**config.mk**
```make
export PLATFORM = asap7
export DESIGN_NAME = decision_scan_mux_flat
export DESIGN_NICKNAME = d
export VERILOG_FILES = /design/src/rtl/decision_scan_mux_if.sv /design/src/rtl/decision_scan_mux.sv /design/src/flat_wrapper.sv
export SDC_FILE = /design/constraint.sdc
export NUM_CORES = 1
export LEC_CHECK = 0
export ABC_AREA = 1
export BUFFER_PORTS_ARGS = -buffer_cell BUFx2_ASAP7_75t_R
export CORE_MARGIN = 1
export CORE_UTILIZATION = 45
export CORNER = TC
export CTS_CLUSTER_DIAMETER = 20
export DETAILED_ROUTE_END_ITERATION = 6
export HOLD_SLACK_MARGIN = 3.0
export PLACE_DENSITY = 0.67
export SETUP_SLACK_MARGIN = 50.0
export SLEW_MARGIN = 20
export SYNTH_ARGS = -nofsm -noshare
export SYNTH_HDL_FRONTEND = slang
export SYNTH_SLANG_ARGS = --single-unit
```
**constraint.sdc**
```tcl
# times in ps, capacitances in fF
create_clock -name Clk -period 267 [get_ports Clk]
set_input_delay 26.7 -clock Clk [delete_from_list [all_inputs] [get_ports Clk]]
set_output_delay 26.7 -clock Clk [all_outputs]
set_load 0.5 [all_outputs]
```
**src/rtl/decision_scan_mux_if.sv**
```systemverilog
// Handshake bundle for decision_scan_mux. The master drives mode, select, data and ready.
// The slave returns the registered decision, its channel and valid.
interface decision_scan_mux_if #(
  parameter int WIDTH    = 4,
  parameter int CHANNELS = 4,
  parameter int SEL_W    = 2
);
  logic                      Mode;
  logic [SEL_W-1:0]          Select;
  logic [CHANNELS*WIDTH-1:0] Data;
  logic                      Ready;
  logic [WIDTH-1:0]          Decision;
  logic [SEL_W-1:0]          Channel;
  logic                      Valid;

  modport master (
    output Mode, Select, Data, Ready,
    input  Decision, Channel, Valid
  );

  modport slave (
    input  Mode, Select, Data, Ready,
    output Decision, Channel, Valid
  );
endinterface

```
**src/rtl/decision_scan_mux.sv**
```systemverilog
// Registered channel selector with manual select, or a timed scan behind a one-entry valid/ready output.
// Define DECISION_SKIP_ZERO_EN to make the scan skip channels whose value is zero.
//
// state      | meaning
// MANUAL     | output follows Select; every free slot captures a new sample
// SCAN_EMIT  | scanned sample is held until downstream consumes it
// SCAN_DWELL | dwell counter runs; at terminal count the next channel is captured
module decision_scan_mux #(
  parameter int WIDTH    = 4,
  parameter int CHANNELS = 4,
  parameter int SEL_W    = 2,
  parameter int DWELL    = 1024
) (
  input logic                Clk,
  input logic                Rst_n,
  decision_scan_mux_if.slave bus
);
  localparam int CNT_W = $clog2(DWELL) + 1;

  typedef enum logic [1:0] {MANUAL, SCAN_EMIT, SCAN_DWELL} state_t;

  state_t           state, state_nx;
  logic [SEL_W-1:0] ptr, ptr_nx, chan, chan_nx;
  logic [SEL_W-1:0] adv_ptr, scan_start, pick_ptr;
  logic [CNT_W-1:0] cnt, cnt_nx;
  logic [WIDTH-1:0] dec, dec_nx, sel_val, pick_val;
  logic             valid, valid_nx, pick_ok, consume;

  // Indices at or beyond CHANNELS read as zero.
  function automatic logic [WIDTH-1:0] slice_of(input logic [CHANNELS*WIDTH-1:0] d,
                                                input logic [SEL_W-1:0] idx);
    logic [WIDTH-1:0] v;
    v = '0;
    for (int k = 0; k < CHANNELS; k++)
      if (idx == SEL_W'(k)) v = d[k*WIDTH +: WIDTH];
    return v;
  endfunction

  assign consume    = valid & bus.Ready;
  assign adv_ptr    = (ptr == SEL_W'(CHANNELS - 1)) ? '0 : ptr + SEL_W'(1);
  assign scan_start = (state == MANUAL) ? '0 : adv_ptr;
  assign sel_val    = slice_of(bus.Data, bus.Select);
  assign pick_val   = slice_of(bus.Data, pick_ptr);

`ifdef DECISION_SKIP_ZERO_EN
  // Walk backwards so the nearest nonzero channel after scan_start wins.
  always_comb begin
    pick_ok  = 1'b0;
    pick_ptr = ptr;
    for (int i = CHANNELS - 1; i >= 0; i--) begin
      if (slice_of(bus.Data, SEL_W'((int'(scan_start) + i) % CHANNELS)) != '0) begin
        pick_ok  = 1'b1;
        pick_ptr = SEL_W'((int'(scan_start) + i) % CHANNELS);
      end
    end
  end
`else
  assign pick_ok  = 1'b1;
  assign pick_ptr = scan_start;
`endif

  always_comb begin
    state_nx = state;
    ptr_nx   = ptr;
    cnt_nx   = cnt;
    dec_nx   = dec;
    chan_nx  = chan;
    valid_nx = valid;
    case (state)
      MANUAL: begin
        if (bus.Mode) begin
          cnt_nx   = '0;
          valid_nx = 1'b0;
          state_nx = SCAN_DWELL;
          if (pick_ok) begin
            ptr_nx   = pick_ptr;
            dec_nx   = pick_val;
            chan_nx  = pick_ptr;
            valid_nx = 1'b1;
            state_nx = SCAN_EMIT;
          end
        end else if (!valid || bus.Ready) begin
          dec_nx   = sel_val;
          chan_nx  = bus.Select;
          valid_nx = 1'b1;
        end
      end
      SCAN_EMIT: begin
        if (!bus.Mode) begin
          valid_nx = 1'b0;
          state_nx = MANUAL;
        end else if (consume) begin
          valid_nx = 1'b0;
          cnt_nx   = '0;
          state_nx = SCAN_DWELL;
        end
      end
      SCAN_DWELL: begin
        if (!bus.Mode) begin
          valid_nx = 1'b0;
          state_nx = MANUAL;
        end else if (cnt == CNT_W'(DWELL - 1)) begin
          // With nothing to capture the dwell simply restarts.
          cnt_nx = '0;
          if (pick_ok) begin
            ptr_nx   = pick_ptr;
            dec_nx   = pick_val;
            chan_nx  = pick_ptr;
            valid_nx = 1'b1;
            state_nx = SCAN_EMIT;
          end
        end else begin
          cnt_nx = cnt + CNT_W'(1);
        end
      end
      default: begin
        valid_nx = 1'b0;
        state_nx = MANUAL;
      end
    endcase
  end

  always_ff @(posedge Clk) begin
    if (!Rst_n) begin
      state <= MANUAL;
      ptr   <= '0;
      cnt   <= '0;
      dec   <= '0;
      chan  <= '0;
      valid <= 1'b0;
    end else begin
      state <= state_nx;
      ptr   <= ptr_nx;
      cnt   <= cnt_nx;
      dec   <= dec_nx;
      chan  <= chan_nx;
      valid <= valid_nx;
    end
  end

  assign bus.Decision = dec;
  assign bus.Channel  = chan;
  assign bus.Valid    = valid;
endmodule

```
**src/flat_wrapper.sv**
```systemverilog
// flat-port wrapper written by rule: the top's interface ports become plain ports
module decision_scan_mux_flat 
#(
  parameter int WIDTH    = 4,
  parameter int CHANNELS = 4,
  parameter int SEL_W    = 2,
  parameter int DWELL    = 1024
)
  (Clk, Rst_n, bus_Mode, bus_Select, bus_Data, bus_Ready, bus_Decision, bus_Channel, bus_Valid);
  decision_scan_mux_if #(.WIDTH(WIDTH), .CHANNELS(CHANNELS), .SEL_W(SEL_W)) bus_i ();
  input logic Clk;
  input logic Rst_n;
  input wire logic [$bits(bus_i.Mode)-1:0] bus_Mode;
  input wire logic [$bits(bus_i.Select)-1:0] bus_Select;
  input wire logic [$bits(bus_i.Data)-1:0] bus_Data;
  input wire logic [$bits(bus_i.Ready)-1:0] bus_Ready;
  output wire logic [$bits(bus_i.Decision)-1:0] bus_Decision;
  output wire logic [$bits(bus_i.Channel)-1:0] bus_Channel;
  output wire logic [$bits(bus_i.Valid)-1:0] bus_Valid;
  assign bus_i.Mode = bus_Mode;
  assign bus_i.Select = bus_Select;
  assign bus_i.Data = bus_Data;
  assign bus_i.Ready = bus_Ready;
  assign bus_Decision = bus_i.Decision;
  assign bus_Channel = bus_i.Channel;
  assign bus_Valid = bus_i.Valid;
  decision_scan_mux #(.WIDTH(WIDTH), .CHANNELS(CHANNELS), .SEL_W(SEL_W), .DWELL(DWELL)) u_core (.Clk(Clk), .Rst_n(Rst_n), .bus(bus_i));
endmodule
```
==> impl_metrics.py, run 1 <==
metrics = {
    "status": {
        "status": "finished, final reports clean",
    },
    "route": {
        "wl_m4_microns": 40,
        "drtIter0Drc": 16,
        "drt-wirelength-per-cell_microns": 1.35,
        "dr_total_vias": 1968,
        "dr.pass1.iters": 4,
        "drc": 0,
        "antenna_left": 0,
        "wl_m3_microns": 226,
        "wl_microns": 460,
        "viasPerCell": 5.75,
        "m2_length_microns": 179,
    },
    "die": {
        "core-area_sq_um": 54.7,
        "ioPinCount": 29,
        "start_util": 0.469,
        "num_rows": 27,
        "die_h_microns": 9.56,
        "die_area_sq_um": 91.3,
        "die_width_microns": 9.56,
    },
    "placed_design": {
        "place.port_buffers": 28,
        "place_area_sq_um": 29.9,
        "place_congestion": 0.543,
        "dpl.hpwl_microns": 363,
    },
    "job": {
        "cap_violations": 0,
    },
    "grt": {
        "grt_usage": 0.0649,
        "grt_pass1_wl_microns": 768,
        "grt_pass1_vias": 1881,
        "grt_max_degree": 14,
        "globalRouteOverflowTotal": 0,
    },
    "sta": {
        "slew_headroom": 0.705,
        "worst_clock_skew_ps": 6.70,
        "fmax_mhz": 4140,
        "finalSetupViolations": 0,
        "slew_viol_final": 0,
        "fin_crit_ps": 241,
        "period_share": 0.904,
        "hold_violations": 0,
        "fin_setup_tns_ps": 0,
        "grt_setup_unrepaired": "true",
        "worst_pin_slew_ps": 94.3,
    },
    "worst_hold_path": {
        "whs_path_depth": 5,
        "hp-class": "in2reg",
    },
    "clock_tree": {
        "cts_buffers": 3,
        "cts_tree": "built",
        "clk_pin_slew_ps": 43,
        "cts_htree_levels": 1,
        "cts.sinks": 22,
        "cts_root_buffer": "BUFx2",
        "cts_buffer_depth": 2,
        "clock_latency_ps": 51,
    },
    "cells_and_area": {
        "fill_cells": 313,
        "drive_gt1_frac": 0.361,
        "multi_input_comb_area_sq_um": 16.9,
        "nNetsFinal": 311,
        "seq_area_sq_um": 6.44,
        "final_design_area_no_fill_sq_um": 32.9,
        "area_delta_synth_final_pct": 28.0,
        "antenna_cells": 0,
    },
    "setup_path": {
        "critPathKind": "reg2reg",
        "rrSetupSlack_ps": 26,
        "cp_cell_sequence": "NAND2x1 > OAI21x1 > BUFx6f > AND2x2 > NAND2x1 > OA211x2",
        "cpPeakStageDelay_ps": 84,
        "crit_path_end": "u_core.cnt[7]",
        "ff2ff_path_depth": 6,
        "cp-start-kind": "register",
        "critPathSlowestCell": "DFFHQNx2",
        "crit_fanout": 5,
        "r2r_start": "u_core.state[1]",
        "startpoint": "u_core.state[1]",
        "end_kind": "register",
        "worstReg2RegEnd": "u_core.cnt[7]",
        "crit_required_ps": 308,
        "arrival_ps": 282,
        "crit_top_cell": "NAND2x1",
    },
    "logic_synthesis": {
        "synth_nets": 247,
        "synthMostInstantiatedCell": "NAND2x1",
        "synth_common_cells": "NAND2x1 (41), INVx1 (37), AOI21x1 (26), DFFHQNx1 (22), NOR2x1 (20)",
        "syn_area_per_cell_sq_um": 0.114,
        "ys_warn_count": 1,
        "ys.flop_type": "DFFHQNx1",
        "synth_async_sr_flop_share": 0,
        "ys_seq_area_frac": 0.250,
        "netlist.top_cell.by_area": "DFFHQNx1",
        "synth-seq-cells": 22,
        "ys_types": 25,
        "synth_cells": 225,
        "synth_top_area_share": 0.250,
        "synth_area_sq_um": 25.7,
        "synthTopCellsByArea": "DFFHQNx1 (25%), NAND2x1 (14%), AOI21x1 (12%), NOR2x1 (6.8%), INVx1 (6.3%)",
    },
    "pwr": {
        "irDropWorstVdd_mv": 2.35,
        "p_comb_frac": 0.401,
        "leakagePower_nw": 27.9,
        "p_per_area_mw_per_mm2": 7960,
        "clkPwrFrac": 0.173,
        "seq_power_share": 0.426,
        "p_int_w": 0.000164,
        "swShare": 0.374,
        "p_switching_w": 0.0000980,
    },
}
[metrics by stage]
step                      setup slack [ps]  hold WS [ps]  total power (W)  cells  utilization
after global routing                  17.1          17.9         0.000271    342        0.601
after CTS                             28.2          15.5         0.000260    336        0.587
final                                 25.6          15.4         0.000262    342        0.601
after global placement                19.7          58.0         0.000207    314        0.547
after detailed placement              18.1          57.8         0.000207    314        0.547
after floorplan                       24.2          35.3         0.000187    225            -
[flip-flops by register name (all words and copies together), names as in the netlist]
name,flops
u_core.cnt,11
u_core.bus.Decision,4
u_core.bus.Channel,2
u_core.ptr,2
u_core.state,2
u_core.bus.Valid,1
[per-layer routing]
| layer | GRT usage | up-vias | share of wire |
|---|---|---|---|
| M7 | 0 | - | 0 |
| M6 | 0 | 0 | 0 |
| M5 | 0.0163 | 0 | 0.030 |
| M4 | 0.0198 | 15 | 0.087 |
| M3 | 0.136 | 82 | 0.49 |
| M2 | 0.141 | 1034 | 0.39 |
| M1 | - | 837 | - |
[worst max-delay path, delay by kind of cell, from the launching register on]
family | cells | cell delay (ps)
AOI/OAI and AO/OA | 2 | 57
buffers and inverters | 1 | 28
DFF | 1 | 84
and+or+nand+nor | 3 | 65
[cells in the final DEF, fill, tap and decap left out, types with 2 or more instances in the layout]
master	netlist	layout
AO21x1	8	8
BUFx6f	2	3
OA21x2	3	3
DFFHQNx2	0	2
INVx1	37	35
NAND3x1	9	9
OA211x2	3	3
AND2x2	2	2
INVx2	2	4
AND3x1	10	9
BUFx2	3	32
BUFx3	1	33
NOR3x1	9	9
INVx4	4	3
AOI21x1	26	26
NOR2x2	4	5
OAI21x1	10	10
DFFHQNx1	22	20
NAND2x2	4	8
NOR2x1	20	19
INVx3	1	2
NAND2x1	41	37
[logic make-up after synthesis]
kind of cell	Yosys count	synth area share
AO/OA/AOI/OAI	52	0.229
buffers and inverters	50	0.107
flip-flops	22	0.250
AND/OR/NAND/NOR	101	0.414
[worst min path at each step]
stage,start,endpoint,slack [ps]
final,bus_Data[10],u_core.bus.Decision[2],15
after global routing,bus_Data[10],u_core.bus.Decision[2],18
after CTS,bus_Data[10],u_core.bus.Decision[2],15
after detailed placement,u_core.cnt[10],u_core.cnt[10],58
after global placement,u_core.cnt[10],u_core.cnt[10],58
after floorplan,Rst_n,u_core.cnt[3],35
[cell type report]
cell class	count	area share
multi-input cells	153	0.515
flip-flops and latches	22	0.196
repair buffers	65	0.165
inverters	44	0.0674
well taps	54	0.0479
clock buffers	3	0.00665
clock inverters	1	0.00222
[repair_timing]
item / CTS / global route
endpoints found under the setup margin: 22 / 22
endpoints found under the hold margin: 1 / 0
gates resized for setup: 7 / 6
hold buffers: 1 / 0
setup buffers: 17 / 6
pin swaps: 12 / 10
[power by group through the flow]
stage	Combinational, W	Sequential (W)	Clock [W]
finish	0.000105	0.000111	0.0000454
global route	0.000111	0.000112	0.0000483
CTS	0.000102	0.000111	0.0000461
detailed placement	0.0000913	0.000116	0
global placement	0.0000912	0.000116	0
floorplan	0.0000737	0.000114	0
Power figures use the tool's default switching activity.
==> run 2, diff against run 1 <==
- PLACE_DENSITY: 0.67 -> 0.78
==> run 2 against run 1 <==
  * Worst setup slack better by 1.7 ps
  * Critical path type unchanged
  * Final cell count decreased by 1.8%
  * Global-route usage grew 0.18 points
  * Register-to-register slack better by 2 ps
  * Highest routed layer unchanged
  * Wire length up 1.3%
  * Core utilization fell by 0.27 points
  * Critical path depth unchanged
==> impl_metrics.py, run 2 (synthesis results as in run 1) <==
metrics = {
    "sta": {
        "hold_violations": 0,
        "slew_headroom": 0.739,
        "fin_crit_ps": 240,
        "grt_setup_unrepaired": "true",
        "period_share": 0.898,
        "fin_setup_tns_ps": 0,
        "slew_viol_final": 0,
        "fmax_mhz": 4170,
        "setup_slack_ps": 27.3,
        "finalSetupViolations": 0,
        "worst_pin_slew_ps": 83.4,
        "worst_clock_skew_ps": 6.18,
    },
    "grt": {
        "globalRouteOverflowTotal": 0,
        "grt_max_degree": 14,
        "grt_pass1_wl_microns": 781,
        "top_usage_layer": "M2",
        "grt_pass1_vias": 1888,
        "m4_usage": 0.0220,
        "grt_util_m3": 0.141,
        "grtUsagem2": 0.143,
        "grt_usage": 0.0668,
    },
    "route": {
        "wl_microns": 466,
        "drt-wirelength-per-cell_microns": 1.39,
        "drtIter0Drc": 10,
        "drc": 0,
        "dr.pass1.iters": 3,
        "viasPerCell": 5.76,
        "antenna_left": 0,
        "dr_total_vias": 1936,
    },
    "setup_path": {
        "crit_fanout": 5,
        "crit_required_ps": 310,
        "rrSetupSlack_ps": 27,
        "ff2ff_path_depth": 6,
        "end_kind": "register",
        "r2r_start": "u_core.state[0]",
        "arrival_ps": 282,
        "worstReg2RegEnd": "u_core.cnt[4]",
        "critPathKind": "reg2reg",
        "cp-start-kind": "register",
    },
    "clock_tree": {
        "cts_htree_levels": 1,
        "cts_root_buffer": "BUFx2",
        "ctsHoldBuffers": 0,
        "clock_latency_ps": 50,
        "cts_tree": "built",
        "cts_buffer_depth": 2,
        "clk_pin_slew_ps": 41,
        "cts.sinks": 22,
        "cts_buffers": 3,
    },
    "placed_design": {
        "place_ws_ps": 9.01,
        "place.port_buffers": 28,
        "place_area_sq_um": 29.7,
        "dpl.hpwl_microns": 363,
        "place_congestion": 0.525,
    },
    "die": {
        "num_rows": 27,
        "ioPinCount": 29,
        "core-area_sq_um": 54.7,
        "start_util": 0.469,
        "die_area_sq_um": 91.3,
        "die_h_microns": 9.56,
        "die_width_microns": 9.56,
    },
    "pwr": {
        "p_comb_frac": 0.406,
        "p_int_w": 0.000165,
        "p_per_area_mw_per_mm2": 8040,
        "clkPwrFrac": 0.168,
        "power_w": 0.000263,
        "swShare": 0.374,
        "seq_power_share": 0.426,
        "leakagePower_nw": 27.6,
        "irDropWorstVdd_mv": 1.81,
        "p_switching_w": 0.0000985,
    },
    "cells_and_area": {
        "layout_common_cells": "NAND2x1 (34), INVx1 (33), BUFx2 (31)",
        "final_common_cell": "NAND2x1",
        "antenna_cells": 0,
        "top_register": "u_core.cnt",
        "drive_gt1_frac": 0.362,
        "largest_register_ffs": 11,
        "nNetsFinal": 305,
        "final_design_area_no_fill_sq_um": 32.7,
        "area_delta_synth_final_pct": 27.5,
        "fill_cells": 295,
    },
    "job": {
        "cap_violations": 0,
    },
    "worst_hold_path": {
        "whs_path_depth": 2,
        "hold_end": "u_core.cnt[0]",
        "hp-class": "in2reg",
        "hp-start": "Rst_n",
    },
    "status": {
        "status": "finished, final reports clean",
    },
}
==> run 2: cell types whose count changed in the layout (fill, tap and decap cells not counted), moves of 2 or more <==
cell / change
BUFx3: -9
BUFx6f: +4
INVx1: -2
NAND2x1: -3
NAND2x2: +3
==> run 2: power groups by stage <==
stage	sequential (W)	combinational [W]	clock, W
global placement	0.000116	0.0000894	0
CTS	0.000112	0.000103	0.0000457
detailed placement	0.000116	0.0000904	0
global route	0.000112	0.000112	0.0000477
floorplan	0.000114	0.0000737	0
finish	0.000112	0.000107	0.0000443
==> run 2: layout make-up <==
class                   count  area [sq um]  share of cell area
multi-input cells         153          17.0               0.520
inverters                  44          2.23              0.0681
clock buffers               3         0.219             0.00668
repair buffers             59          5.16               0.158
well taps                  54          1.57              0.0481
clock inverters             1        0.0729             0.00223
flip-flops and latches     22          6.44               0.197
==> run 2: worst max path at each step <==
stage | cells after the start | slack, ps | end | startpoint
floorplan | 8 | 24 | u_core.bus.Decision[3] | u_core.state[1]
global placement | 7 | 14 | u_core.bus.Decision[1] | u_core.state[0]
detailed placement | 7 | 9 | u_core.bus.Decision[1] | u_core.state[0]
CTS | 7 | 29 | u_core.bus.Decision[1] | u_core.state[0]
global route | 8 | 20 | u_core.bus.Decision[3] | u_core.state[1]
finish | 6 | 27 | u_core.cnt[4] | u_core.state[0]
==> run 2: worst max-delay path: stages (launching register included) <==
cell,delay (ps)
DFFHQNx2,88
NAND2x2,27
OAI21x1,31
BUFx3,31
AND3x1,16
INVx1,12
AND3x1,25
==> run 2: routing by layer <==
layer  up-vias  routed length [microns]
M1         825                        -
M2        1005                      173
M3          87                      236
M4          19                       38
M5           0                       17
M6           0                        0
M7           -                        0
==> run 2: stage by stage <==
step                      instances   util  hold slack (ps)
after global routing            336  0.598             7.69
final                           336  0.598             10.8
after floorplan                 225      -             35.3
after global placement          311  0.542             58.0
after detailed placement        311  0.542             58.5
after CTS                       332  0.585             10.9
==> run 2: what timing repair did <==
item                                    4_1_cts  5_1_grt
resized for setup                            14        8
setup buffers                                17        4
endpoints found under the setup margin       21       20
pin swaps                                    15       12
==> run 3, diff against run 2 <==
- SETUP_SLACK_MARGIN: 50.0 -> 40.0
==> run 3 against run 2 <==
  * Register-to-register slack worse by 5 ps
  * Core utilization fell by 0.88 points
  * Sequential cell count unchanged
  * Wire length decreased by 4.9%
  * First-iteration DRC count increased by 70%
  * Worst setup slack worse by 5.3 ps
  * Worst hold slack got worse by 0.46 ps
  * Combinational power about the same
  * Sequential power hardly changed
  * Maximum frequency is 2.2% lower
  * Count of clock-buffer cells in the layout is the same
  * Largest power group unchanged
==> impl_metrics.py, run 3 (synthesis results as in run 1) <==
metrics = {
    "status": {
        "status": "finished, final reports clean",
    },
    "sta": {
        "worst_pin_slew_ps": 84.2,
        "fin_setup_tns_ps": 0,
        "slew_headroom": 0.737,
        "slew_viol_final": 0,
        "fin_crit_ps": 245,
        "setup_slack_ps": 22.0,
        "finalSetupViolations": 0,
        "fmax_mhz": 4080,
        "grt_setup_unrepaired": "true",
        "worst_clock_skew_ps": 4.61,
        "period_share": 0.918,
        "hold_violations": 0,
    },
    "route": {
        "wl_m4_microns": 40,
        "wl_m3_microns": 224,
        "drtIter0Drc": 17,
        "drc": 0,
        "drt-wirelength-per-cell_microns": 1.31,
        "dr.pass1.iters": 2,
        "viasPerCell": 5.74,
        "antenna_left": 0,
        "wl_microns": 443,
        "m2_length_microns": 160,
        "dr_total_vias": 1936,
    },
    "grt": {
        "grt_usage": 0.0641,
        "grt_pass1_vias": 1927,
        "grt_max_degree": 14,
        "grt_pass1_wl_microns": 756,
        "globalRouteOverflowTotal": 0,
    },
    "clock_tree": {
        "cts_tree": "built",
        "cts_buffers": 3,
        "ctsHoldBuffers": 0,
        "cts_htree_levels": 1,
        "clock_latency_ps": 50,
        "cts.sinks": 22,
        "cts_root_buffer": "BUFx2",
        "cts_buffer_depth": 2,
        "clk_pin_slew_ps": 41,
    },
    "placed_design": {
        "place_ws_ps": 12.8,
        "place.port_buffers": 28,
        "dpl.hpwl_microns": 350,
        "place_congestion": 0.538,
    },
    "setup_path": {
        "crit_fanout": 7,
        "worstReg2RegEnd": "u_core.bus.Channel[0]",
        "critPathKind": "reg2reg",
        "rrSetupSlack_ps": 22,
        "cp-start-kind": "register",
        "ff2ff_path_depth": 6,
        "end_kind": "register",
        "arrival_ps": 284,
        "r2r_start": "u_core.state[0]",
        "crit_required_ps": 306,
    },
    "worst_hold_path": {
        "whs_path_depth": 2,
        "hold_end": "u_core.state[1]",
        "hp-class": "in2reg",
        "hp-start": "Rst_n",
    },
    "cells_and_area": {
        "area_delta_synth_final_pct": 25.6,
        "drive_gt1_frac": 0.346,
        "fill_cells": 303,
        "largest_register_ffs": 11,
        "nNetsFinal": 306,
        "layout_common_cells": "NAND2x1 (37), INVx1 (35), BUFx2 (31)",
        "antenna_cells": 0,
        "final_common_cell": "NAND2x1",
        "top_register": "u_core.cnt",
    },
    "die": {
        "num_rows": 27,
        "start_util": 0.469,
        "core-area_sq_um": 54.7,
        "die_width_microns": 9.56,
        "die_h_microns": 9.56,
        "ioPinCount": 29,
        "die_area_sq_um": 91.3,
    },
    "pwr": {
        "p_per_area_mw_per_mm2": 8120,
        "irDropWorstVdd_mv": 2.11,
        "leakagePower_nw": 26.6,
    },
    "job": {
        "cap_violations": 0,
    },
}
-- run 3: how the worst max path moves through the flow --
stage,startpoint,end,cells after the start
detailed placement,u_core.state[0],u_core.bus.Decision[1],7
finish,u_core.state[0],u_core.bus.Channel[0],6
global placement,u_core.state[0],u_core.bus.Decision[1],7
floorplan,u_core.state[1],u_core.bus.Decision[3],8
global route,u_core.state[0],u_core.bus.Channel[0],6
CTS,u_core.state[0],u_core.bus.Channel[0],6
-- run 3: cell type report --
cell class / instances / area (sq um) / share of cell area
flip-flops and latches: 22 / 6.44 / 0.200
clock buffers: 3 / 0.219 / 0.00678
inverters: 44 / 2.19 / 0.0678
clock inverters: 1 / 0.0729 / 0.00226
multi-input cells: 153 / 16.8 / 0.521
repair buffers: 60 / 4.96 / 0.154
well taps: 54 / 1.57 / 0.0488
-- run 3: stage by stage --
step / area [sq um] / instances / power [W] / hold WS [ps] / utilization
after floorplan: 25.7 / 225 / 0.000187 / 35.3 / -
after CTS: 31.8 / 333 / 0.000262 / 10.3 / 0.582
final: 32.3 / 337 / 0.000262 / 10.4 / 0.590
after detailed placement: 29.5 / 309 / 0.000208 / 57.6 / 0.539
after global routing: 32.3 / 337 / 0.000271 / 9.14 / 0.590
after global placement: 29.5 / 309 / 0.000208 / 57.7 / 0.539
-- run 3: routing by layer --
layer,GRT usage,share of wire,up-vias
M6,0,0,0
M1,-,-,827
M2,0.128,0.36,1004
M5,0.0197,0.038,0
M7,0,0,-
M3,0.140,0.51,86
M4,0.0211,0.090,19
-- run 3: repair_timing --
item,CTS,global route
cloned,0,0
setup buffers,20,4
resized for setup,8,2
pin swaps,15,10
setup endpoints to repair,18,19
-- run 3: report_power, final --
part	internal [W]	total (W)	switching, W
Sequential	0.000106	0.000112	0.00000595
Clock	0.0000133	0.0000451	0.0000319
Combinational	0.0000443	0.000105	0.0000607
Total	0.000164	0.000262	0.0000985
-- run 3: critical path, stage by stage (launching register included) --
cell	delay (ps)
DFFHQNx2	86
AOI21x1	50
BUFx3	34
NAND2x1	9
OA21x2	20
AO21x1	23
NOR2x1	11
